## src/rtl/ram_arbiter_pkg.sv

```systemverilog
// rtl/ram_arbiter_pkg.sv - shared state encoding and port ids for ram_arbiter
package ram_arbiter_pkg;

    typedef enum logic [1:0] {
        IDLE  = 2'd0,
        SERVE = 2'd1,
        ACK   = 2'd2
    } state_t;

    localparam logic PORT_A = 1'b0;
    localparam logic PORT_B = 1'b1;

endpackage

```

## src/rtl/ram_arbiter_pick.sv

```systemverilog
// rtl/ram_arbiter_pick.sv - 2-way winner select, round robin under RAM_ARBITER_ROUND_ROBIN_EN
module ram_arbiter_pick
    import ram_arbiter_pkg::*;
(
`ifdef RAM_ARBITER_ROUND_ROBIN_EN
    input  logic last,
`endif
    input  logic a_req,
    input  logic b_req,
    output logic valid,
    output logic id
);

    // Single requester always wins; a tie goes to A unless A was served last
    always_comb begin
        valid = a_req | b_req;
        id    = PORT_A;
        if (a_req && b_req) begin
`ifdef RAM_ARBITER_ROUND_ROBIN_EN
            id = (last == PORT_A) ? PORT_B : PORT_A;
`else
            id = PORT_A;
`endif
        end else if (b_req) begin
            id = PORT_B;
        end
    end

endmodule

```

## src/rtl/ram_arbiter.sv

```systemverilog
// rtl/ram_arbiter.sv - two-port req/ack arbiter for a single-port RAM (option: RAM_ARBITER_ROUND_ROBIN_EN)
module ram_arbiter
    import ram_arbiter_pkg::*;
#(
    parameter int ADDR_W = 6,
    parameter int DATA_W = 8
) (
    input  logic              clk,
    input  logic              rst,
    input  logic              a_req,
    input  logic              a_we,
    input  logic [ADDR_W-1:0] a_addr,
    input  logic [DATA_W-1:0] a_wdata,
    output logic              a_ack,
    output logic [DATA_W-1:0] a_rdata,
    input  logic              b_req,
    input  logic              b_we,
    input  logic [ADDR_W-1:0] b_addr,
    input  logic [DATA_W-1:0] b_wdata,
    output logic              b_ack,
    output logic [DATA_W-1:0] b_rdata,
    output logic [ADDR_W-1:0] ram_addr,
    output logic [DATA_W-1:0] ram_wdata,
    input  logic [DATA_W-1:0] ram_rdata,
    output logic              ram_cs_n,
    output logic              ram_we_n,
    output logic              ram_oe_n
);

    state_t state, next_state;
    logic   id_q;
    logic   we_q;
    logic   pick_valid;
    logic   pick_id;
    logic              win_we;
    logic [ADDR_W-1:0] win_addr;
    logic [DATA_W-1:0] win_wdata;

`ifdef RAM_ARBITER_ROUND_ROBIN_EN
    logic last_q;
`endif

    ram_arbiter_pick u_pick (
`ifdef RAM_ARBITER_ROUND_ROBIN_EN
        .last  (last_q),
`endif
        .a_req (a_req),
        .b_req (b_req),
        .valid (pick_valid),
        .id    (pick_id)
    );

    // Route the winning port's command toward the RAM-facing registers
    always_comb begin
        win_we    = a_we;
        win_addr  = a_addr;
        win_wdata = a_wdata;
        if (pick_id == PORT_B) begin
            win_we    = b_we;
            win_addr  = b_addr;
            win_wdata = b_wdata;
        end
    end

    // State register; reset forces IDLE so strobes and acks drop at once
    always_ff @(posedge clk or negedge rst) begin
        if (!rst) begin
            state <= IDLE;
        end else begin
            state <= next_state;
        end
    end

    // Command capture in IDLE, read-data capture at the edge ending SERVE
    always_ff @(posedge clk or negedge rst) begin
        if (!rst) begin
            id_q      <= PORT_A;
            we_q      <= 1'b0;
            ram_addr  <= '0;
            ram_wdata <= '0;
            a_rdata   <= '0;
            b_rdata   <= '0;
        end else begin
            if (state == IDLE && pick_valid) begin
                id_q      <= pick_id;
                we_q      <= win_we;
                ram_addr  <= win_addr;
                ram_wdata <= win_wdata;
            end
            if (state == SERVE && !we_q) begin
                if (id_q == PORT_A) begin
                    a_rdata <= ram_rdata;
                end else begin
                    b_rdata <= ram_rdata;
                end
            end
        end
    end

`ifdef RAM_ARBITER_ROUND_ROBIN_EN
    // Remember who finished last so the next tie goes the other way
    always_ff @(posedge clk or negedge rst) begin
        if (!rst) begin
            last_q <= PORT_B;
        end else if (state == ACK) begin
            last_q <= id_q;
        end
    end
`endif

    // Next state, RAM strobes and ack pulses
    always_comb begin
        next_state = state;
        ram_cs_n   = 1'b1;
        ram_we_n   = 1'b1;
        ram_oe_n   = 1'b1;
        a_ack      = 1'b0;
        b_ack      = 1'b0;
        case (state)
            IDLE: begin
                if (pick_valid) begin
                    next_state = SERVE;
                end
            end
            SERVE: begin
                ram_cs_n   = 1'b0;
                ram_we_n   = ~we_q;
                ram_oe_n   = we_q;
                next_state = ACK;
            end
            ACK: begin
                a_ack      = (id_q == PORT_A);
                b_ack      = (id_q == PORT_B);
                next_state = IDLE;
            end
            default: begin
                next_state = IDLE;
            end
        endcase
    end

endmodule

```

## config.mk

```make
export PLATFORM = ihp-sg13g2
export DESIGN_NAME = ram_arbiter
export DESIGN_NICKNAME = d
export VERILOG_FILES = /design/src/rtl/ram_arbiter_pkg.sv /design/src/rtl/ram_arbiter_pick.sv /design/src/rtl/ram_arbiter.sv
export SDC_FILE = /design/constraint.sdc
export NUM_CORES = 1
export LEC_CHECK = 0
export CAP_MARGIN = 20
export CELL_PAD_IN_SITES_DETAIL_PLACEMENT = 2
export CELL_PAD_IN_SITES_GLOBAL_PLACEMENT = 2
export CORE_ASPECT_RATIO = 0.8
export CORE_MARGIN = 20
export CORE_UTILIZATION = 36
export DETAILED_ROUTE_END_ITERATION = 10
export DONT_BUFFER_PORTS = 1
export HOLD_SLACK_MARGIN = 0.1
export PLACE_DENSITY_LB_ADDON = 0.1
export REMOVE_ABC_BUFFERS = 1
export SLEW_MARGIN = 10
export SYNTH_ARGS = -nofsm -noshare
export SYNTH_HDL_FRONTEND = slang
export SYNTH_SLANG_ARGS = --single-unit
```

## constraint.sdc

```tcl
create_clock -name clk -period 1 [get_ports clk]
set_clock_uncertainty 0.15 [all_clocks]
set_input_delay 0.1 -clock clk [delete_from_list [all_inputs] [get_ports clk]]
set_output_delay 0.1 -clock clk [all_outputs]
set_load 0.01 [all_outputs]
```

## ihp-sg13g2_excerpts/config.mk

```make
# From ihp-sg13g2/config.mk (excerpt)
# A value set with ?= is a default, which the design's own settings replace.
export DONT_USE_CELLS += \
sg13g2_lgcp_1 \
sg13g2_sighold \
sg13g2_slgcp_1 \
sg13g2_dfrbp_2
export IO_PLACER_V ?= Metal2
export IO_PLACER_H ?= Metal3
export CORE_MARGIN ?= 17.5
export PLACE_DENSITY ?= 0.65
export MIN_ROUTING_LAYER    ?= Metal2
export MAX_ROUTING_LAYER    ?= Metal5
```

## ihp-sg13g2_excerpts/tech.lef

```lef
# From ihp-sg13g2/lef/sg13g2_tech.lef (excerpt)
LAYER Metal1
  TYPE ROUTING ;
  DIRECTION HORIZONTAL ;
  PITCH 0.42 ;
  WIDTH 0.16 ;
END Metal1
LAYER Metal2
  TYPE ROUTING ;
  DIRECTION VERTICAL ;
  PITCH 0.48 ;
  WIDTH 0.20 ;
END Metal2
LAYER Metal3
  TYPE ROUTING ;
  DIRECTION HORIZONTAL ;
  PITCH 0.42 ;
  WIDTH 0.20 ;
END Metal3
LAYER Metal4
  TYPE ROUTING ;
  DIRECTION VERTICAL ;
  PITCH 0.48 ;
  WIDTH 0.20 ;
END Metal4
LAYER Metal5
  TYPE ROUTING ;
  DIRECTION HORIZONTAL ;
  PITCH 0.42 ;
  WIDTH 0.20 ;
END Metal5
# From ihp-sg13g2/lef/sg13g2_stdcell.lef (excerpt)
SITE CoreSite
  CLASS CORE ;
  SIZE 0.48 BY 3.78 ;
END CoreSite
```

## ihp-sg13g2_excerpts/setRC.tcl

```tcl
# From ihp-sg13g2/setRC.tcl (excerpt)
# Resistance in kohm and capacitance in pF, per um of wire. Final timing uses extracted values instead.
set_layer_rc -layer Metal2 -resistance 2.53519E-03 -capacitance 1.69121E-04
set_layer_rc -layer Metal3 -resistance 1.54329E-03 -capacitance 1.82832E-04
set_layer_rc -layer Metal4 -resistance 6.31424E-04 -capacitance 1.66454E-04
set_layer_rc -layer Metal5 -resistance 6.84051E-04 -capacitance 8.57431E-05
set_wire_rc -signal -resistance 2.07259E-03 -capacitance 1.73072E-04
set_wire_rc -clock -resistance 2.48603E-03 -capacitance 1.44812E-04
```

## ihp-sg13g2_excerpts/cells.lib

```liberty
/* An excerpt, not the whole library; the values are those that the flow read. It holds, for a
   selection of cell families, the type with the most total area after synthesis of run 1. Some
   cells of the worst setup path after layout of run 1 are included. Some of that path's arcs have
   their delay table, with only the index points near the path's slews and loads. Everything else is
   left out. */
/* ihp-sg13g2/lib/sg13g2_stdcell_typ_1p20V_25C.lib */
library (sg13g2_stdcell_typ_1p20V_25C) {
  delay_model : table_lookup;
  capacitive_load_unit (1,pf);
  leakage_power_unit : "1pW";
  time_unit : "1ns";
  voltage_unit : "1V";
  input_threshold_pct_fall : 50;
  input_threshold_pct_rise : 50;
  nom_temperature : 25;
  nom_voltage : 1.2;
  output_threshold_pct_fall : 50;
  output_threshold_pct_rise : 50;
  slew_lower_threshold_pct_fall : 20;
  slew_lower_threshold_pct_rise : 20;
  slew_upper_threshold_pct_fall : 80;
  slew_upper_threshold_pct_rise : 80;
  operating_conditions (sg13g2_stdcell_typ_1p20V_25C) {
    process : 1;
    temperature : 25;
    voltage : 1.2;
  }
  lu_table_template (TIMING_DELAY_7x7ds1) {
    variable_1 : input_net_transition;
    variable_2 : total_output_net_capacitance;
  }
  cell (sg13g2_buf_8) {
    area : 23.5872;
    pin (X) {
      direction : "output";
      function : "A";
      max_capacitance : 2.4;
      timing () {
        related_pin : "A";
        timing_sense : positive_unate;
        timing_type : combinational;
        cell_rise (TIMING_DELAY_7x7ds1) {
          index_1 ("0.0966, 0.174");
          index_2 ("0.001, 0.1872");
          values ( \
            "0.0936785, 0.167695", \
            "0.118276, 0.194256" \
          );
        }
      }
    }
    pin (A) {
      direction : "input";
      capacitance : 0.00856578;
    }
  }
  cell (sg13g2_dfrbpq_1) {
    area : 48.9888;
    cell_leakage_power : 510.516;
    pin (Q) {
      direction : "output";
      function : "IQ";
      max_capacitance : 0.3;
    }
    pin (CLK) {
      direction : "input";
      capacitance : 0.00276968;
    }
    pin (D) {
      direction : "input";
      capacitance : 0.00141962;
    }
    pin (RESET_B) {
      direction : "input";
      capacitance : 0.00508666;
    }
    ff (IQ,IQN) {
      clear : "RESET_B'";
      clocked_on : "CLK";
      next_state : "D";
    }
  }
  cell (sg13g2_dfrbpq_2) {
    area : 50.8032;
    pin (Q) {
      direction : "output";
      function : "IQ";
      max_capacitance : 0.6;
      timing () {
        related_pin : "CLK";
        timing_sense : non_unate;
        timing_type : rising_edge;
        cell_rise (TIMING_DELAY_7x7ds1) {
          index_1 ("0.0186, 0.0966, 0.174");
          index_2 ("0.001, 0.0468");
          values ( \
            "0.167479, 0.239245", \
            "0.205028, 0.276785", \
            "0.230715, 0.302456" \
          );
        }
      }
    }
    pin (CLK) {
      direction : "input";
      capacitance : 0.00277906;
    }
    pin (D) {
      direction : "input";
      capacitance : 0.00142328;
    }
    pin (RESET_B) {
      direction : "input";
      capacitance : 0.00513072;
    }
    ff (IQ,IQN) {
      clear : "RESET_B'";
      clocked_on : "CLK";
      next_state : "D";
    }
  }
  cell (sg13g2_inv_2) {
    area : 7.2576;
    pin (Y) {
      direction : "output";
      function : "!(A)";
      max_capacitance : 0.6;
      timing () {
        related_pin : "A";
        timing_sense : negative_unate;
        timing_type : combinational;
        cell_fall (TIMING_DELAY_7x7ds1) {
          index_1 ("0.0186, 0.0966, 0.174");
          index_2 ("0.001, 0.0468");
          values ( \
            "0.0173028, 0.0716669", \
            "0.0342181, 0.117249", \
            "0.0429622, 0.15119" \
          );
        }
      }
    }
    pin (A) {
      direction : "input";
      capacitance : 0.00567488;
    }
  }
  cell (sg13g2_mux2_1) {
    area : 18.144;
    cell_leakage_power : 246.339;
    pin (X) {
      direction : "output";
      function : "(!S*A0)+(S*A1)";
      max_capacitance : 0.3;
    }
    pin (A0) {
      direction : "input";
      capacitance : 0.00278055;
    }
    pin (A1) {
      direction : "input";
      capacitance : 0.00288461;
    }
    pin (S) {
      direction : "input";
      capacitance : 0.00505031;
    }
  }
  cell (sg13g2_nor2b_1) {
    area : 9.072;
    cell_leakage_power : 130.258;
    pin (Y) {
      direction : "output";
      function : "!(A+!B_N)";
      max_capacitance : 0.3;
    }
    pin (A) {
      direction : "input";
      capacitance : 0.00292348;
    }
    pin (B_N) {
      direction : "input";
      capacitance : 0.00226593;
    }
  }
  cell (sg13g2_nor2b_2) {
    area : 12.7008;
    pin (Y) {
      direction : "output";
      function : "!(A+!B_N)";
      max_capacitance : 0.6;
      timing () {
        related_pin : "B_N";
        timing_sense : positive_unate;
        timing_type : combinational;
        cell_rise (TIMING_DELAY_7x7ds1) {
          index_1 ("0.0186, 0.0966, 0.174");
          index_2 ("0.001, 0.0468");
          values ( \
            "0.0785573, 0.213982", \
            "0.116584, 0.252127", \
            "0.14183, 0.278166" \
          );
        }
      }
    }
    pin (A) {
      direction : "input";
      capacitance : 0.00567165;
    }
    pin (B_N) {
      direction : "input";
      capacitance : 0.00268047;
    }
  }
}
```

Cells and area after synthesis of run 1, for the excerpt's cell types
- cells by type (library cell ; count ; area (sq um)):
    dfrbpq_1 ; 34 ; 1665.6
    mux2_1 ; 46 ; 834.6
    nor2b_1 ; 4 ; 36.3
    nor2b_2 ; 1 ; 12.7
    inv_2 ; 1 ; 7.3
    types not in the excerpt (10) ; 14 ; 136.1
    all cells ; 100 ; 2692.6

Cell delays on the worst setup path of the routed design of run 1
With extracted wires. A load is pins plus wire; the timer also models wire resistance, so a delay can differ from the table's value at that load.
- path kind: reg-to-reg
- launch clock arrival: 0.2170 ns
- arcs (library cell ; arc ; edge in and out ; input wire delay (ns) ; input slew (ns) ; output load (pF) ; arc delay (ns) ; arrival at the output (ns)):
    dfrbpq_2 ; CLK -> Q ; rise -> rise ; 0.0000 ; 0.0388 ; 0.0118 ; 0.1942 ; 0.4111
    nor2b_2 ; B_N -> Y ; rise -> rise ; 0.0001 ; 0.0379 ; 0.0195 ; 0.1425 ; 0.5537
    inv_2 ; A -> Y ; rise -> fall ; 0.0002 ; 0.0964 ; 0.0091 ; 0.0488 ; 0.6026
    nor3_2 ; C -> Y ; fall -> rise ; 0.0001 ; 0.0321 ; 0.0093 ; 0.0879 ; 0.6906
    buf_8 ; A -> X ; rise -> rise ; 0.0000 ; 0.0970 ; 0.0603 ; 0.1166 ; 0.8072
    mux2_1 ; S -> X ; rise -> fall ; 0.0016 ; 0.0445 ; 0.0058 ; 0.1638 ; 0.9726
- arrival time: 0.9727 ns
- required time: 0.9533 ns
- setup slack: -0.0193 ns

==> results of run 1 <==
[placed cells by master, fill, tap and decap left out, types with 2 or more instances in the layout]
cell type             netlist  layout
sg13g2_a21oi_1              2       2
sg13g2_buf_1                1       6
sg13g2_buf_16               0       2
sg13g2_buf_2                3       2
sg13g2_buf_4                1      10
sg13g2_buf_8                0       5
sg13g2_dfrbpq_1            34      32
sg13g2_dfrbpq_2             0       2
sg13g2_dlygate4sd3_1        0      40
sg13g2_inv_1                0       6
sg13g2_mux2_1              46      46
sg13g2_nor2_1               2       2
sg13g2_nor2b_1              4       2
sg13g2_nor2b_2              1       3
[registers in the layout, summed over array words and instances, names as in the netlist]
| name | cells |
|---|---|
| ram_addr | 6 |
| a_rdata | 8 |
| state | 2 |
| b_rdata | 8 |
| id_q | 1 |
| ram_wdata | 8 |
| we_q | 1 |
[metal layers]
metal	part of all wire, %	vias up	track usage, %
Metal1	-	513	-
Metal3	40	5	8.10
Metal5	0	-	0
Metal4	0.84	0	0
Metal2	59	468	15.3
[worst max-delay path: cells and delay by family (launching register included)]
| family | cells | cell delay, ps |
|---|---|---|
| buf+inv | 2 | 170 |
| flops | 1 | 190 |
| mux | 1 | 160 |
| simple gates | 2 | 230 |
[cell usage after synthesis]
cell type	instances	area [sq um]
sg13g2_nand2_1	1	7.26
sg13g2_nor2b_1	4	36.3
sg13g2_buf_2	3	27.2
sg13g2_buf_1	1	7.26
sg13g2_nand2b_1	1	9.07
sg13g2_a21oi_1	2	18.1
sg13g2_buf_4	1	14.5
sg13g2_nand3b_1	1	12.7
sg13g2_nor3_2	1	16.3
sg13g2_nor2_1	2	14.5
sg13g2_mux2_1	46	835
sg13g2_nor2b_2	1	12.7
sg13g2_inv_2	1	7.26
sg13g2_dfrbpq_1	34	1670
sg13g2_and2_1	1	9.07
[kinds of logic (layout without fill, tap and decap cells)]
kind of cell,after synthesis,after routing,synth area share (%)
and+or+nand+nor,12,12,4.38
AOI/OAI and AO/OA,2,2,0.674
muxes,46,46,31.0
DFF,34,34,61.9
buffers and inverters,6,72,2.09
[layout make-up]
class	count	share of cell area (%)
flip-flops and latches	34	44.4
clock buffers	9	3.48
clock inverters	6	0.869
multi-input cells	60	26.1
repair buffers	56	25.0
inverters	1	0.193
[per-stage QoR]
step	cells	utilization, %	setup slack, ps
3_3_place_gp	107	41.0	-12.7
6_report	166	54.2	-19.3
2_1_floorplan	95	-	-349
5_1_grt	166	54.2	-86.9
3_5_place_dp	107	41.0	-73.0
4_1_cts	163	53.2	-28.5
[what timing repair did]
action | 4_1_cts | 5_1_grt
gates resized for setup | 6 | 1
setup endpoints to repair | 31 | 35
setup buffers | 2 | 1
hold endpoints to repair | 67 | 42
hold buffers | 39 | 2
[power by group]
part / switching (uW) / total, uW / internal, uW
registers: 477 / 3270 / 2790
logic: 403 / 1330 / 923
clock network: 330 / 677 / 347
[final timing paths]
check,startpoint,endpoint,slack [ps],cells after the start
min in group asynchronous,rst,ram_wdata[2],380,2
max in group asynchronous,rst,id_q,290,2
hold / removal,a_req,id_q,-190,1
setup / recovery,state[0],a_rdata[3],-20,5
hold reg to reg,a_rdata[7],a_rdata[7],210,1
setup reg to reg,state[0],a_rdata[3],-20,5
==> results_dict.tcl, run 1 <==
set metrics [dict create \
    result_of_the_run "finished, violations left" \
    failed_checks "hold timing, fanout limit, setup timing" \
    number_of_antenna_violations_at_the_first_check_in_global_routing 0 \
    critical_path_arrival_ps 970 \
    route.antenna.remaining_nets 0 \
    layout.filler_cells 378 \
    cp_cell_sequence "nor2b_2 > inv_2 > nor3_2 > buf_8 > mux2_1" \
    yosysSeqAreaShare_pct 61.9 \
    synthCells 100 \
    drcViolationCount 0 \
    setup_ws_ps -19.3 \
    report.power.total_uw 5270 \
    timing.critical_path.from_type "flip-flop" \
    area_growth_syn_to_layout_pct 39.6 \
    final_routed_wire_length_divided_by_cell_count_um 39.2 \
    finalHoldViolations 2 \
    grt_use_total_pct 5.67 \
    post_drt_via_cell_ratio 5.94 \
    whs_ps -194 \
    leakage_uw 0.232 \
    rsz0062_at_grt "yes" \
    final_nets 204 \
    tap_cells 0 \
    dr_total_vias 986 \
    endpoint_kind "flip-flop" \
    top_level_ports 77 \
    avgSynthCellArea_sq_um 26.9 \
    detailedRoute.firstPassIterationCount 4 \
    drv_slew 0 \
    grt_pass1_vias 1117 \
    gpl.final_weighted_congestion 0.553 \
    layout.area.seq_sq_um 1670 \
    floorplan.die_area_sq_um 16000 \
    die_h_um 117 \
    detailed_place.area_sq_um 2840 \
    power_density_nw_per_um2 1400 \
    multiInputGateArea_sq_um 980 \
    drv_fanout 1 \
    num_rows 19 \
    warning_count_from_the_yosys_run 1 \
    design_area_sq_um 3760 \
    place.port_buffers 0 \
    clk_path_buf_depth 2 \
    combined_area_of_all_synthesized_cells_sq_um 2690 \
    critical_path.slowest_cell "sg13g2_dfrbpq_2" \
    type_of_the_most_critical_hold_path "input port to flip-flop" \
    cpPeakStageDelay_ps 190 \
    relSlewSlack_pct 95.1 \
    wl_metal3_um 2630 \
    fmax_mhz 981 \
    vdd_ir_max_v 0.00856 \
    routed-wl-metal4_um 55 \
    chipWidth_um 137 \
    final_critical_delay_including_setup_and_external_delays_ps 1020 \
    cts.clk_slew.worst_paths_ps 40 \
    wirelength_um 6510 \
    total_inserted_antenna_cells 0 \
    clockRootBuffer "sg13g2_buf_4" \
    critPathRequiredTime_ps 950 \
    grt_first_pass_wirelength_um 9230 \
    core_area_sq_um 6930 \
    clock_latency_ps 220 \
    global_route.overflow_total 0 \
    yosys_register_bits 34 \
    dp.final_hpwl_um 4280 \
    netlist-cell-type-count 15 \
    maxCapViolCount 0 \
    crit_type "flip-flop to flip-flop" \
    tritoncts "done" \
    initial_core_util_pct 38.9 \
    cts_buffers 9 \
    setup_viol 15 \
    drt-metal2-wl_um 3830 \
    clock-sinks 34 \
    worstMarginPinSlew_ps 123 \
    h-tree-depth 3 \
    detail_route.iter0.violations 12 \
    cp_max_fo 8 \
    timing.setup.tns_ps -131 \
    timing.final.crit_share_pct 102 \
    final_layout_size_suffix_gt1_share_pct 16.3 \
    grt_start_max_net_pins 35 \
]
No activity file was read; power rests on OpenSTA's default activity.
==> run 2: changes to the inputs <==
--- a/config.mk
+++ b/config.mk
@@ -10,13 +10,15 @@
 export CELL_PAD_IN_SITES_GLOBAL_PLACEMENT = 2
 export CORE_ASPECT_RATIO = 0.8
 export CORE_MARGIN = 20
-export CORE_UTILIZATION = 36
+export CORE_UTILIZATION = 37
 export DETAILED_ROUTE_END_ITERATION = 10
 export DONT_BUFFER_PORTS = 1
+export GPL_TIMING_DRIVEN = 1
 export HOLD_SLACK_MARGIN = 0.1
 export PLACE_DENSITY_LB_ADDON = 0.1
 export REMOVE_ABC_BUFFERS = 1
 export SLEW_MARGIN = 10
 export SYNTH_ARGS = -nofsm -noshare
 export SYNTH_HDL_FRONTEND = slang
+export SYNTH_HIERARCHICAL = 1
 export SYNTH_SLANG_ARGS = --single-unit
==> results_dict.tcl, run 2 <==
set metrics [dict create \
    cpPeakStageDelay_ps 200 \
    finalHoldViolations 0 \
    critPathTopFamily "flip-flops" \
    netlist-cell-type-count 18 \
    vdd_ir_max_v 0.00658 \
    maxCapViolCount 0 \
    drcViolationCount 0 \
    global_route.overflow_total 0 \
    clk_path_buf_depth 2 \
    timing.critical_path.from_type "flip-flop" \
    relSlewSlack_pct 95.2 \
    cp_max_fo 8 \
    drv_fanout 1 \
    dr_total_vias 981 \
    cts_buffers 9 \
    top_regs "a_rdata (8), b_rdata (8), ram_wdata (8)" \
    initial_core_util_pct 39.7 \
    final_critical_delay_including_setup_and_external_delays_ps 994 \
    number_of_antenna_violations_at_the_first_check_in_global_routing 0 \
    avgSynthCellArea_sq_um 27.5 \
    synth_flop_cell "sg13g2_dfrbpq_1" \
    clockRootBuffer "sg13g2_buf_4" \
    timing.final.crit_share_pct 99.4 \
    wirelength_um 6570 \
    gpl.final_weighted_congestion 0.542 \
    setup_viol 0 \
    place.port_buffers 0 \
    route.antenna.remaining_nets 0 \
    total_inserted_antenna_cells 0 \
    tritoncts "done" \
    type_of_the_most_critical_hold_path "input port to flip-flop" \
    rsz0062_at_grt "yes" \
    commonest_cells_after_routing_fill_and_taps_aside "sg13g2_mux2_1, sg13g2_dlygate4sd3_1, sg13g2_dfrbpq_1" \
    grt_use_total_pct 5.81 \
    h-tree-depth 3 \
    report.power.total_uw 5200 \
    synthCells 99 \
    num_rows 19 \
    cp_cell_sequence "nor2b_2 > buf_1 > nand2_2 > buf_8 > mux2_1" \
    critical_path_arrival_ps 950 \
    yosysSeqAreaShare_pct 61.1 \
    failed_checks "fanout limit" \
    grt_first_pass_wirelength_um 9310 \
    crit_type "flip-flop to flip-flop" \
    grt_start_max_net_pins 35 \
    warning_count_from_the_yosys_run 4 \
    detailedRoute.firstPassIterationCount 4 \
    final_routed_wire_length_divided_by_cell_count_um 39.4 \
    chipWidth_um 136 \
    grt_pass1_vias 1139 \
    synth.most_common_cell "sg13g2_mux2_1" \
    floorplan.die_area_sq_um 15900 \
    yosys_register_bits 34 \
    result_of_the_run "finished, violations left" \
    die_h_um 117 \
    cts.clk_slew.worst_paths_ps 40 \
    final_nets 205 \
    whs_ps 41.9 \
    combined_area_of_all_synthesized_cells_sq_um 2730 \
    post-synth-top-area-cell "sg13g2_dfrbpq_1" \
    detail_route.iter0.violations 15 \
    critical_path.slowest_cell "sg13g2_dfrbpq_2" \
    ys_top_cells_by_area "sg13g2_dfrbpq_1, sg13g2_mux2_1, sg13g2_mux2_2" \
    clock_latency_ps 230 \
    leakage_uw 0.228 \
    endpoint_kind "flip-flop" \
    area_growth_syn_to_layout_pct 39.3 \
    top_level_ports 77 \
    clock-sinks 34 \
    layout.filler_cells 360 \
    power_density_nw_per_um2 1370 \
    core_area_sq_um 6860 \
    fmax_mhz 1010 \
    worstMarginPinSlew_ps 120 \
    final_layout_size_suffix_gt1_share_pct 21.0 \
    ys_top_cells_by_count "sg13g2_mux2_1, sg13g2_dfrbpq_1, sg13g2_mux2_2, sg13g2_nor2b_1, sg13g2_buf_2" \
    drv_slew 0 \
    yosys.area.top_type_share_pct 61.1 \
    dp.final_hpwl_um 4250 \
    critPathRequiredTime_ps 960 \
    tap_cells 0 \
    crit_buf_inv 2 \
    post_drt_via_cell_ratio 5.87 \
]
==> run 2: cell count changes in the layout (fill, tap and decap cells not counted), moves of 2 or more <==
cell | previous run | this run
sg13g2_mux2_2 | 0 | 7
sg13g2_mux2_1 | 46 | 40
sg13g2_a21oi_1 | 2 | 0
sg13g2_buf_1 | 6 | 8
sg13g2_nand2_2 | 0 | 2
==> run 2: path summary, 6_finish.rpt <==
| path | start | cells after the start | slack, ps | endpoint |
|---|---|---|---|---|
| min reg2reg | b_rdata[3] | 1 | 210 | b_rdata[3] |
| max | state[0] | 5 | 6 | a_rdata[4] |
| max in group asynchronous | rst | 2 | 300 | a_rdata[7] |
| min | b_req | 4 | 40 | state[0] |
| min in group asynchronous | rst | 2 | 380 | a_rdata[4] |
| max reg2reg | state[0] | 5 | 6 | a_rdata[4] |
==> run 2: kinds of logic after synthesis <==
group         after synthesis  synth area share, %
buf+inv                     6                 2.66
flops                      34                 61.1
mux                        47                 31.8
simple gates               12                 4.46
==> run 2: routing by layer <==
metal	GRT usage, %	vias up	wire (um)
Metal1	-	509	-
Metal2	15.4	470	3910
Metal3	8.54	2	2660
Metal4	0	0	4
Metal5	0	-	0
==> run 2: worst register-to-register path: stages, from the launching register on <==
cell and delay, ps:
sg13g2_dfrbpq_2 200, sg13g2_nor2b_2 130, sg13g2_buf_1 100, sg13g2_nand2_2 60, sg13g2_buf_8 100, sg13g2_mux2_1 150
==> run 2: stage by stage <==
| step | area (sq um) | instances | setup TNS, ps | util [%] | setup slack, ps |
|---|---|---|---|---|---|
| global placement | 2840 | 104 | 0 | 41.4 | 22.2 |
| global route | 3800 | 167 | -699 | 55.3 | -60.4 |
| CTS | 3670 | 160 | -26.7 | 53.4 | -25.5 |
| detailed placement | 2840 | 104 | -159 | 41.4 | -29.5 |
| finish | 3800 | 167 | 0 | 55.3 | 6.30 |
| floorplan | 2670 | 95 | -5480 | - | -296 |
==> run 2: repair_timing <==
action,in CTS,in global routing
endpoints found under the setup margin,12,29
pin swaps,0,1
hold buffers,39,2
setup buffers,2,5
hold endpoints to repair,67,39
resized for setup,4,4
==> run 2: final cells by class <==
class                      instances  area, sq um  share of cell area (%)
clock buffer                       9          131                    3.44
clock inverter                     6         32.7                   0.860
inverter                           2         16.3                   0.430
multi-input combinational         59         1000                    26.4
sequential                        34         1670                    44.0
timing repair buffer              57          943                    24.9
==> run 2: power by group <==
| part | internal [uW] | switching (uW) |
|---|---|---|
| logic | 885 | 379 |
| clock network | 347 | 339 |
| registers | 2780 | 468 |
==> run 3: changes to the inputs <==
--- a/config.mk
+++ b/config.mk
@@ -15,7 +15,7 @@
 export DONT_BUFFER_PORTS = 1
 export GPL_TIMING_DRIVEN = 1
 export HOLD_SLACK_MARGIN = 0.1
-export PLACE_DENSITY_LB_ADDON = 0.1
+export PLACE_DENSITY_LB_ADDON = 0.05
 export REMOVE_ABC_BUFFERS = 1
 export SLEW_MARGIN = 10
 export SYNTH_ARGS = -nofsm -noshare
==> results_dict.tcl, run 3 (same netlist as run 2, synthesis figures left out) <==
set metrics [dict create \
    result_of_the_run "finished, violations left" \
    failed_checks "fanout limit" \
    dr_total_vias 979 \
    timing.final.crit_share_pct 98.9 \
    grt_start_max_net_pins 35 \
    type_of_the_most_critical_hold_path "input port to flip-flop" \
    commonest_cells_after_routing_fill_and_taps_aside "sg13g2_mux2_1, sg13g2_dlygate4sd3_1, sg13g2_dfrbpq_1" \
    core_area_sq_um 6860 \
    rsz0062_at_grt "yes" \
    detail_route.iter0.violations 32 \
    hp-start "b_req" \
    critPathRequiredTime_ps 950 \
    dp.final_hpwl_um 4310 \
    route.antenna.remaining_nets 0 \
    maxCapViolCount 0 \
    tritoncts "done" \
    rr_startpoint "state[0]" \
    gpl.final_weighted_congestion 0.540 \
    tap_cells 0 \
    layout.cells.non_filler 165 \
    clock-sinks 34 \
    power_density_nw_per_um2 1380 \
    clockRootBuffer "sg13g2_buf_4" \
    grt_pass1_vias 1122 \
    layout.filler_cells 355 \
    post_drt_via_cell_ratio 5.93 \
    final_critical_delay_including_setup_and_external_delays_ps 989 \
    top_regs "a_rdata (8), b_rdata (8), ram_wdata (8)" \
    cp_max_fo 8 \
    number_of_antenna_violations_at_the_first_check_in_global_routing 0 \
    leakage_uw 0.229 \
    vdd_ir_max_v 0.00657 \
    cts_buffers 9 \
    chipWidth_um 136 \
    initial_core_util_pct 39.7 \
    grt_use_total_pct 5.96 \
    wirelength_um 6620 \
    timing.critical_path.from_type "flip-flop" \
    floorplan.die_area_sq_um 15900 \
    fmax_mhz 1010 \
    worst_setup_path_startpoint "state[0]" \
    clk_path_buf_depth 2 \
    design_area_sq_um 3800 \
    top_level_ports 77 \
    worstMarginPinSlew_ps 127 \
    relSlewSlack_pct 94.9 \
    cts.clk_slew.worst_paths_ps 40 \
    drt-metal2-wl_um 3900 \
    cpPeakStageDelay_ps 200 \
    final_layout_size_suffix_gt1_share_pct 22.4 \
    final_routed_wire_length_divided_by_cell_count_um 40.1 \
    drcViolationCount 0 \
    setup_viol 0 \
    endpoint_kind "flip-flop" \
    critical_path.slowest_cell "sg13g2_dfrbpq_2" \
    finalHoldViolations 0 \
    clock_latency_ps 220 \
    place.port_buffers 0 \
    final_nets 203 \
    drv_fanout 1 \
    total_inserted_antenna_cells 0 \
    area_growth_syn_to_layout_pct 39.4 \
    grt_first_pass_wirelength_um 9530 \
    h-tree-depth 3 \
    timing.setup.tns_ps 0 \
    wl_metal3_um 2710 \
    critical_path_arrival_ps 940 \
    whs_ps 93.4 \
    num_rows 19 \
    detailed_place.area_sq_um 2850 \
    crit_type "flip-flop to flip-flop" \
    cp_cell_sequence "nor2b_2 > buf_2 > nand2_2 > buf_8 > mux2_1" \
    detailedRoute.firstPassIterationCount 4 \
    place.detailed.instances 105 \
    global_route.overflow_total 0 \
    die_h_um 117 \
    drv_slew 0 \
    routed-wl-metal4_um 9 \
]
==> run 3: cell count changes in the layout (fill, tap and decap cells not counted) <==
cell / change
sg13g2_buf_8: +1
sg13g2_buf_2: +1
sg13g2_buf_1: -4
==> run 3: final timing paths <==
check                        endpoint  slack (ps)  cells after the start
setup / recovery           a_rdata[0]          10                      5
min in group asynchronous  b_rdata[7]         370                      2
hold reg to reg            b_rdata[1]         200                      1
max in group asynchronous  b_rdata[4]         290                      2
setup reg to reg           a_rdata[0]          10                      5
hold / removal               state[0]          90                      5
==> run 3: final cells by class <==
class	instances	area [sq um]	area share [%]
Sequential cell	34	1670	43.9
Multi-Input combinational cell	59	1000	26.4
Timing Repair Buffer	55	947	24.9
Clock buffer	9	131	3.44
Clock inverter	6	32.7	0.860
Inverter	2	16.3	0.430
==> run 3: metal layers <==
layer	up-vias	share of wire (%)	global-route usage [%]
Metal1	506	-	-
Metal3	2	41	8.61
Metal4	0	0.14	0
Metal2	471	59	16.0
Metal5	-	0	0
==> run 3: per-stage QoR <==
| step | utilization, % | setup WS (ps) | power (uW) |
|---|---|---|---|
| after CTS | 53.4 | -26.4 | 5170 |
| final | 55.4 | 11.0 | 5240 |
| after detailed placement | 41.5 | -7.66 | 4340 |
| after global placement | 41.5 | -1.39 | 4310 |
| after floorplan | - | -296 | 3870 |
| after global routing | 55.4 | -34.8 | 5500 |
==> run 3: critical path, delay by kind of cell, from the launching register on <==
kind                   cells  cell delay, ps
muxes                      1             140
and+or+nand+nor            2             180
DFF                        1             200
buffers and inverters      2             200
==> run 3: where the power goes <==
part	internal [uW]	total, uW	switching (uW)
Sequential	2780	3240	457
Combinational	934	1320	389
Clock	347	680	333
==> run 3: what timing repair did <==
| action | 4_1_cts | 5_1_grt |
|---|---|---|
| setup buffers | 1 | 3 |
| endpoints found under the hold margin | 67 | 35 |
| endpoints found under the setup margin | 12 | 19 |
| gates resized for setup | 4 | 4 |
| hold buffers | 39 | 2 |
